File: src/rtl/serializador.sv
// serializador: parallel-to-serial transmitter with a one-word holding buffer.
// Words enter over a valid/ack handshake and leave one bit per clock on
// data_out, qualified by write_out, with an optional idle gap between words.
//
// Handshake: the source raises data_valid_in with data_in and holds both
// until it sees ack_out. An ack_out pulse in a cycle means the word presented
// at the previous rising edge was captured, so the source must either drop
// data_valid_in or present its next word before the following edge. A word is
// captured when the buffer is empty, or when it is emptied into the shifter
// on that same edge, so the buffer refills without a lost cycle.
module serializador #(
    parameter int WIDTH     = 8,
    parameter int GAP       = 1,
    parameter bit MSB_FIRST = 1'b1
) (
    input  logic             clk_100KHz,
    input  logic             reset,
    input  logic [WIDTH-1:0] data_in,
    input  logic             data_valid_in,
    output logic             ack_out,
    output logic             data_out,
    output logic             write_out,
    output logic             status_out
);

    localparam int CW = $clog2(WIDTH);
    localparam int GW = (GAP > 0) ? $clog2(GAP + 1) : 1;
    localparam logic [CW-1:0] BIT_LAST = CW'(WIDTH - 1);
    localparam logic [GW-1:0] GAP_LAST = (GAP > 0) ? GW'(GAP - 1) : '0;

    typedef enum logic [1:0] {
        ST_IDLE  = 2'd0,
        ST_SHIFT = 2'd1,
        ST_GAP   = 2'd2
    } state_t;

    // state is kept as a named enum so checkers can observe the FSM directly
    state_t           state;
    state_t           state_next;
    logic [WIDTH-1:0] buffer;
    logic             buf_full;
    logic             buf_full_next;
    logic [WIDTH-1:0] shift_reg;
    logic [CW-1:0]    bit_cnt;
    logic [GW-1:0]    gap_cnt;

    logic             word_done;
    logic             gap_done;
    logic             load;
    logic             accept;
    logic             first_bit;
    logic             next_bit;
    logic [WIDTH-1:0] buf_rest;
    logic [WIDTH-1:0] shift_rest;

    // Next-state, load/accept decisions and bit selection for the chosen order
    always_comb begin
        word_done     = (state == ST_SHIFT) && (bit_cnt == BIT_LAST);
        gap_done      = (state == ST_GAP) && (gap_cnt == GAP_LAST);
        load          = buf_full && ((state == ST_IDLE) || (word_done && (GAP == 0)) || gap_done);
        accept        = data_valid_in && (!buf_full || load);
        buf_full_next = accept || (buf_full && !load);

        if (MSB_FIRST) begin
            first_bit  = buffer[WIDTH-1];
            next_bit   = shift_reg[WIDTH-1];
            buf_rest   = {buffer[WIDTH-2:0], 1'b0};
            shift_rest = {shift_reg[WIDTH-2:0], 1'b0};
        end else begin
            first_bit  = buffer[0];
            next_bit   = shift_reg[0];
            buf_rest   = {1'b0, buffer[WIDTH-1:1]};
            shift_rest = {1'b0, shift_reg[WIDTH-1:1]};
        end

        state_next = state;
        case (state)
            ST_IDLE: begin
                if (load) state_next = ST_SHIFT;
            end
            ST_SHIFT: begin
                if (word_done) begin
                    if (GAP > 0)    state_next = ST_GAP;
                    else if (!load) state_next = ST_IDLE;
                end
            end
            ST_GAP: begin
                if (gap_done) state_next = load ? ST_SHIFT : ST_IDLE;
            end
            default: state_next = ST_IDLE;
        endcase
    end

    // FSM, holding buffer, shifter and all registered outputs
    always_ff @(posedge clk_100KHz) begin
        if (!reset) begin
            state      <= ST_IDLE;
            buffer     <= '0;
            buf_full   <= 1'b0;
            shift_reg  <= '0;
            bit_cnt    <= '0;
            gap_cnt    <= '0;
            ack_out    <= 1'b0;
            data_out   <= 1'b0;
            write_out  <= 1'b0;
            status_out <= 1'b0;
        end else begin
            state      <= state_next;
            buf_full   <= buf_full_next;
            ack_out    <= accept;
            status_out <= (state_next != ST_IDLE) || buf_full_next;

            if (accept) buffer <= data_in;

            if (load) begin
                shift_reg <= buf_rest;
                data_out  <= first_bit;
                bit_cnt   <= '0;
                write_out <= 1'b1;
            end else begin
                case (state)
                    ST_SHIFT: begin
                        if (word_done) begin
                            write_out <= 1'b0;
                            gap_cnt   <= '0;
                        end else begin
                            data_out  <= next_bit;
                            shift_reg <= shift_rest;
                            bit_cnt   <= bit_cnt + 1'b1;
                        end
                    end
                    ST_GAP: begin
                        if (!gap_done) gap_cnt <= gap_cnt + 1'b1;
                    end
                    default: ;
                endcase
            end
        end
    end

endmodule

File: config.mk
export PLATFORM = ihp-sg13g2
export DESIGN_NAME = serializador
export DESIGN_NICKNAME = d
export VERILOG_FILES = /design/src/rtl/serializador.sv
export SDC_FILE = /design/constraint.sdc
export NUM_CORES = 1
export LEC_CHECK = 0
export BUFFER_PORTS_ARGS = -buffer_cell sg13g2_buf_2
export CORE_MARGIN = 24
export CORE_UTILIZATION = 51
export CTS_CLUSTER_DIAMETER = 80
export DETAILED_ROUTE_END_ITERATION = 10
export GPL_TIMING_DRIVEN = 0
export PLACE_DENSITY = 0.8
export SLEW_MARGIN = 10
export SYNTH_ARGS = -nofsm -noshare
export SYNTH_HDL_FRONTEND = slang
export SYNTH_SLANG_ARGS = --single-unit
File: constraint.sdc
create_clock -name clk_100KHz -period 0.8 [get_ports clk_100KHz]
set_input_delay 0.08 -clock clk_100KHz [delete_from_list [all_inputs] [get_ports clk_100KHz]]
set_output_delay 0.08 -clock clk_100KHz [all_outputs]
set_load 0.02 [all_outputs]
==> qor.txt, run 1 <==
Status -> finished, violations left
Multi-input gate area -> 831 sq um
Worst-path clk slew -> 0.08 ns
Post-cts hold buffer count -> 0
Final setup fails -> 23
Avg Inst Size Synth -> 17.4 sq um
Tap cells -> 0
Tmin final -> 0.939 ns
Sink Count -> 26
Worst setup SP type -> register
Initial antenna violation count -> 0
Post-synth top cells -> dfrbpq_1, o21ai_1, a21oi_1
RSZ-0062 raised after global routing -> yes
Power density over the cells -> 836 mW/mm^2
Initial core utilization -> 55.6%
Vias per cell -> 5.65
Max-slew violations -> 0
Kind of critical path -> register to register
Clock Latency Late Sink -> 0.22 ns
Vias in the first global route -> 1088
Slew @ Worst Pin -> 0.168 ns
Highest Clock Rate -> 1060 MHz
Final hold vios -> 0
Clock Skew -> 0.0105 ns
Filler cells -> 162
Antenna diodes -> 0
# H-tree levels -> 2
Antenna viol nets, final -> 0
Initial DRC Count -> 91
Placer congestion estimate -> 0.462
Seq/Total Area, Yosys -> 57.6%
Req. time, crit path -> 0.89 ns
Largest cells by area after synthesis -> dfrbpq_1, o21ai_1, a21oi_1
Final wirelength -> 4450 um
Pwr Total -> 2.60 mW
Cell taking the most area after synthesis -> dfrbpq_1
Critical path capture point type -> register
Max clock buf depth -> 2
Yosys top cell area share -> 57.6%
Max reg flops -> 8
DR WL/cell -> 21.7 um
Share of layout cells above drive strength 1 -> 29.8%
FF+latch count, synth -> 26
Largest net degree at the start of global routing -> 9
Pre-antenna DRT Iters -> 4
Leakage power -> 77.5 nW
CTS Buf Count -> 5
Area of the core -> 0.00398 sq mm
Routed via count -> 1158
Fin Setup TNS -> -2.06 ns
CTS tree -> done
Cell Area, Placed -> 0.00257 sq mm
Cell area after layout -> 0.00311 sq mm
Num ports -> 15
WP data arrival -> 1.03 ns
Post-Synthesis Cell Area -> 0.00221 sq mm
Count of cell types in the netlist -> 21
Hold path depth -> 3
Yosys Warn Count -> 1
Root Driver -> buf_2
Port Buffer Count -> 13
Crit path max fanout -> 3
FF-to-FF path depth -> 6
Register area -> 0.00129 sq mm
Placed insts -> 173
Max VDD drop -> 10.4 mV
GRT overflow -> 0
Violated checks -> negative setup slack
Die Area -> 0.0130 sq mm
Predominant post-synthesis flop cell -> dfrbpq_1
Hold Slack -> 0.0201 ns
Final critical-path share of the clock period -> 117%
Non-Filler Instances -> 205
Layout area overhead -> 40.8%
Max Cap Viol -> 0
Max_slew headroom -> 93.3%
DRC -> 0
NumNets Final -> 216
Post-Syn Instances -> 127
Die extent in x -> 114 um
Final setup margin -> -0.139 ns
Global Route Usage Sum -> 4.75%
Hold Crit Class -> primary input to register
Max-fanout violation count -> 0
Die Y -> 114 um
Global-route wire length before repair -> 6670 um
Cell row count -> 16
HPWL after detailed placement -> 2640 um
path summary, 6_finish.rpt:
kind,slack [ns],endpoint,from
max,-0.14,shift_reg[4]$_SDFFE_PN0P_,bit_cnt[0]$_SDFFE_PP0P_
min,0.02,buffer[1]$_SDFFE_PN0P_,data_in[1]
max reg2reg,-0.14,shift_reg[4]$_SDFFE_PN0P_,bit_cnt[0]$_SDFFE_PP0P_
min reg2reg,0.31,buffer[3]$_SDFFE_PN0P_,buffer[3]$_SDFFE_PN0P_
layout by cell type (no fill, tap or decap), drive strengths merged:
cell and instances:
and4 1, nand2 11, dfrbpq 26, nor2 7, nand3 11, nor4 1, a21oi 18, o21ai 26
and3 2, tiehi 26, nand2b 2, nor2b 1, buf 59, nor3 4, inv 10
stage by stage:
stage          util, %  setup WS [ns]
2_1_floorplan        -        -0.0185
3_3_place_gp      63.2        -0.0699
3_5_place_dp      64.7         -0.455
4_1_cts           74.5        -0.0836
5_1_grt           78.2         -0.207
6_report          78.2         -0.139
routing by layer:
| metal | wire (um) | global-route usage, % |
|---|---|---|
| Metal2 | 2510 | 13.1 |
| Metal5 | 9 | 0 |
| Metal3 | 1800 | 6.66 |
| Metal4 | 126 | 0 |
layout make-up:
type / count / share of cell area (%)
clock buffer: 5 / 1.46
tie: 26 / 6.06
timing repair buffer: 48 / 19.2
clock inverter: 2 / 0.350
sequential: 26 / 41.3
inverter: 8 / 1.40
buffer: 6 / 3.44
multi-input combinational: 84 / 26.7
logic make-up (layout without fill, tap and decap cells):
kind of cell / after synthesis / after routing / share of synthesized area, %
buffers and inverters: 16 / 69 / 7.55
AOI/OAI and AO/OA: 44 / 44 / 18.3
other: 1 / 26 / 0.328
and+or+nand+nor: 40 / 40 / 16.2
DFF: 26 / 26 / 57.6
worst max-delay path, cell delays in order, from the launching register on:
cell and delay [ns]:
dfrbpq_2 0.20, and3_2 0.16, buf_8 0.08, nand2b_2 0.09, buf_4 0.09, o21ai_1 0.08, a21oi_1 0.12
report_power, final:
part / total [mW] / internal [mW] / switching (mW)
combinational: 0.337 / 0.166 / 0.172
sequential: 1.86 / 1.84 / 0.0268
clock: 0.402 / 0.133 / 0.269
timing repair:
item	in CTS	in global routing
setup buffers	19	9
cloned	0	0
resized for setup	34	14
pin swaps	24	13
setup endpoints to repair	24	25
Note: power is estimated with default switching activity, not from simulation.
==> run 2, diff against run 1 <==
Settings changed: PLACE_DENSITY 0.8 to 0.83.
==> qor.txt, run 2 (synthesis results as in run 1) <==
Status -> finished, violations left
Violated checks -> negative setup slack
Most common cell after layout, fill and taps aside -> buf_2
FF-to-FF Start -> state[0]$_SDFF_PN0_
Internal cell power -> 2.14 mW
Highest Clock Rate -> 987 MHz
Reg2reg end -> shift_reg[6]$_SDFFE_PN0P_
Critical path capture point type -> register
Final hold vios -> 0
GRT overflow -> 0
Area of the core -> 0.00398 sq mm
Cell row count -> 16
Cell count along the critical path -> 6
Global Route Usage Sum -> 5.09%
Die Y -> 114 um
Port Buffer Count -> 13
Antenna diodes -> 0
Tmin final -> 1.01 ns
Placer congestion estimate -> 0.479
Clock Latency Late Sink -> 0.21 ns
CTS Buf Count -> 5
Clock Power Share -> 15.8%
Hold Slack -> 0.0315 ns
Share of layout cells above drive strength 1 -> 32.4%
Max reg flops -> 8
Vias in the first global route -> 1184
Global-route wire length before repair -> 7100 um
Max_slew headroom -> 92.9%
RSZ-0062 raised after global routing -> yes
CP max stage delay -> 0.22 ns
WP data arrival -> 1.11 ns
Initial core utilization -> 55.6%
Final critical-path share of the clock period -> 127%
Tap cells -> 0
Die Area -> 0.0130 sq mm
Max clock buf depth -> 2
Kind of critical path -> register to register
Hold_sp -> data_in[1]
NumNets Final -> 221
Final setup margin -> -0.213 ns
Reg power frac -> 70.5%
Max Cap Viol -> 0
Die extent in x -> 114 um
Cell Area, Placed -> 0.00257 sq mm
Routed via count -> 1256
Pwr Total -> 2.64 mW
Combinational share of power -> 13.7%
Sw Pwr -> 0.502 mW
Final setup fails -> 25
Cell area after layout -> 0.00315 sq mm
Non-Filler Instances -> 210
FF-to-FF setup slack -> -0.21 ns
Antenna viol nets, final -> 0
# H-tree levels -> 2
Vias per cell -> 5.98
FF-to-FF path depth -> 6
Placed insts -> 173
Sw frac -> 19.0%
Root Driver -> buf_2
CP max stage cell -> dfrbpq_2
Hold Crit Class -> primary input to register
Leakage power -> 79.5 nW
Num ports -> 15
Sink Count -> 26
Max-slew violations -> 0
Fin Setup TNS -> -2.44 ns
Layout area overhead -> 42.5%
Slew @ Worst Pin -> 0.179 ns
DR WL/cell -> 24.7 um
CP top delay family -> simple AND/OR/NAND/NOR gates
Worst-path clk slew -> 0.08 ns
CTS tree -> done
DRC -> 0
Clock Skew -> 0.00361 ns
Filler cells -> 139
Max-fanout violation count -> 0
Hold path endpoint -> buffer[1]$_SDFFE_PN0P_
Pre-antenna DRT Iters -> 4
Worst setup SP type -> register
HPWL after detailed placement -> 2880 um
Largest net degree at the start of global routing -> 9
Initial antenna violation count -> 0
Final wirelength -> 5190 um
Hold path depth -> 3
Initial DRC Count -> 105
Crit path cell chain -> buf_2, nor2b_2, nand2b_2, buf_1, o21ai_1, a21oi_2
Max VDD drop -> 5.25 mV
Req. time, crit path -> 0.90 ns
Worst Path Buf+Inv -> 2
Commonest cells after routing, fill and taps aside -> buf_2, o21ai_1, tiehi
Power density over the cells -> 838 mW/mm^2
Crit path max fanout -> 4
-- run 2: power groups by stage --
stage	sequential, mW	combinational [mW]	clock, mW
floorplan	1.90	0.137	0
global placement	1.89	0.194	0
detailed placement	1.89	0.213	0
CTS	1.86	0.296	0.410
global route	1.86	0.393	0.470
finish	1.86	0.363	0.417
-- run 2: how the worst max path moves through the flow --
stage,from,slack (ns),end
floorplan,bit_cnt[0]$_SDFFE_PP0P_,-0.02,data_out$_SDFFE_PN0P_
global placement,state[1]$_SDFF_PN0_,-0.07,buffer[6]$_SDFFE_PN0P_
detailed placement,bit_cnt[1]$_SDFFE_PP0P_,-0.50,shift_reg[1]$_SDFFE_PN0P_
CTS,bit_cnt[2]$_SDFFE_PP0P_,-0.14,shift_reg[1]$_SDFFE_PN0P_
global route,state[1]$_SDFF_PN0_,-0.26,shift_reg[6]$_SDFFE_PN0P_
finish,state[0]$_SDFF_PN0_,-0.21,shift_reg[6]$_SDFFE_PN0P_
-- run 2: routing by layer --
metal	track usage, %	wire, um	part of all wire, %
Metal5	0	0	0
Metal4	0.0746	470	9.1
Metal3	6.75	1930	37
Metal2	14.5	2780	54
-- run 2: area by class of cell --
class,count,area [sq um],area share (%)
sequential,26,1290,40.8
multi-input combinational,84,864,27.4
timing repair buffer,53,604,19.2
tie,26,189,5.99
buffer,6,107,3.40
clock buffer,5,45.4,1.44
inverter,8,43.5,1.38
clock inverter,2,10.9,0.346
-- run 2: what timing repair did --
| action | in CTS | in global routing |
|---|---|---|
| gates resized for setup | 31 | 22 |
| hold endpoints to repair | 0 | 0 |
| setup endpoints to repair | 24 | 25 |
| hold buffers | 0 | 0 |
| pin swaps | 33 | 14 |
| setup buffers | 27 | 7 |
-- run 2: metrics by stage --
step | setup WS [ns] | utilization [%]
6_report | -0.213 | 79.2
5_1_grt | -0.258 | 79.2
4_1_cts | -0.144 | 75.0
3_5_place_dp | -0.498 | 64.7
3_3_place_gp | -0.0689 | 63.2
2_1_floorplan | -0.0185 | -
-- run 2: worst reg2reg max path, stage by stage, from the launching register on --
cell and delay [ns]:
dfrbpq_2 0.22, buf_2 0.08, nor2b_2 0.16, nand2b_2 0.09
buf_1 0.10, o21ai_1 0.15, a21oi_2 0.10
==> run 3, diff against run 2 <==
Settings changed: CORE_MARGIN 24 to 22.
==> qor.txt, run 3 (synthesis results as in run 1) <==
Post-cts hold buffer count -> 0
Die extent in x -> 110 um
DRC -> 0
Commonest cells after routing, fill and taps aside -> o21ai_1, tiehi, buf_1
NumNets Final -> 215
Vias per cell -> 5.59
Worst Path Buf+Inv -> 2
Final core occ -> 72.1%
Root Driver -> buf_2
Highest Clock Rate -> 1090 MHz
Hold Slack -> 0.0218 ns
Cell area after layout -> 0.00303 sq mm
Die Area -> 0.0121 sq mm
Final setup fails -> 24
Placer congestion estimate -> 0.497
CP top delay family -> simple AND/OR/NAND/NOR gates
Slew @ Worst Pin -> 0.167 ns
Vias in the first global route -> 1167
Max Cap Viol -> 0
Max-fanout violation count -> 0
Clock Latency Late Sink -> 0.21 ns
Initial core utilization -> 52.7%
Area of the core -> 0.00419 sq mm
Num ports -> 15
Tap cells -> 0
Req. time, crit path -> 0.90 ns
Final hold vios -> 0
CP max stage cell -> dfrbpq_2
Port Buffer Count -> 13
GRT overflow -> 0
Final setup margin -> -0.121 ns
Power density over the cells -> 856 mW/mm^2
Tmin final -> 0.921 ns
# H-tree levels -> 2
Register area -> 0.00128 sq mm
Share of layout cells above drive strength 1 -> 25.5%
Filler cells -> 192
Multi-input gate area -> 811 sq um
Die Y -> 110 um
Initial DRC Count -> 72
Worst setup SP type -> register
Max_slew headroom -> 93.3%
Non-Filler Instances -> 204
Global Route Usage Sum -> 5.44%
Antenna diodes -> 0
HPWL after detailed placement -> 2820 um
Routed via count -> 1141
CTS Buf Count -> 5
Critical path capture point type -> register
Largest net degree at the start of global routing -> 9
CP max stage delay -> 0.20 ns
Global-route wire length before repair -> 7200 um
Placed insts -> 173
RSZ-0062 raised after global routing -> yes
Layout area overhead -> 36.9%
WP data arrival -> 1.02 ns
Cell row count -> 17
Initial antenna violation count -> 0
Hold Crit Class -> primary input to register
Final wirelength -> 4400 um
Status -> finished, violations left
Pwr Total -> 2.59 mW
Clock Skew -> 0.00924 ns
Leakage power -> 94.6 nW
Pre-antenna DRT Iters -> 4
CTS tree -> done
Kind of critical path -> register to register
Max-slew violations -> 0
Max clock buf depth -> 2
Cell Area, Placed -> 0.00257 sq mm
Max reg flops -> 8
Max VDD drop -> 6.81 mV
Worst-path clk slew -> 0.08 ns
DR WL/cell -> 21.6 um
Sink Count -> 26
Antenna viol nets, final -> 0
Crit path max fanout -> 3
Violated checks -> negative setup slack
Final critical-path share of the clock period -> 115%
Crit path cell chain -> and3_2, buf_8, nand2b_2, buf_1, o21ai_1, a21oi_1
==> run 3: tightest hold or removal path: stages <==
cell	delay, ns
buf_2	0.06
nand2_1	0.03
o21ai_1	0.05
==> run 3: worst paths after layout <==
kind,to,start,cells after the start,slack [ns]
worst max-delay path,shift_reg[6]$_SDFFE_PN0P_,bit_cnt[0]$_SDFFE_PP0P_,6,-0.12
worst min-delay path,buffer[1]$_SDFFE_PN0P_,data_in[1],3,0.02
worst max register to register,shift_reg[6]$_SDFFE_PN0P_,bit_cnt[0]$_SDFFE_PP0P_,6,-0.12
worst min register to register,buffer[3]$_SDFFE_PN0P_,buffer[3]$_SDFFE_PN0P_,2,0.31
==> run 3: what timing repair did <==
action	4_1_cts	5_1_grt
setup endpoints to repair	24	25
setup buffers	22	5
gates resized for setup	28	7
pin swaps	19	14
==> run 3: per-layer routing <==
metal	vias up	global-route usage, %	wire length [um]
Metal2	512	15.5	2590
Metal5	-	0	0
Metal4	0	0.479	179
Metal1	586	-	-
Metal3	43	6.99	1630
==> run 3: report_power, final <==
part / internal [mW] / switching, mW / total [mW]
sequential: 1.83 / 0.0246 / 1.86
combinational: 0.156 / 0.167 / 0.322
clock: 0.134 / 0.277 / 0.411
==> run 3: through the flow <==
| step | setup TNS (ns) | setup WS, ns |
|---|---|---|
| global placement | -0.591 | -0.0699 |
| global route | -3.30 | -0.184 |
| floorplan | -0.139 | -0.0185 |
| finish | -1.62 | -0.121 |
| CTS | -1.57 | -0.118 |
| detailed placement | -6.58 | -0.475 |
==> run 3: layout make-up <==
cell class | instances | area share [%]
clock inverter | 2 | 0.360
tie | 26 | 6.24
clock buffer | 5 | 1.50
multi-input combinational | 84 | 26.8
inverter | 8 | 1.44
buffer | 6 | 2.82
timing repair buffer | 47 | 18.4
sequential | 26 | 42.4
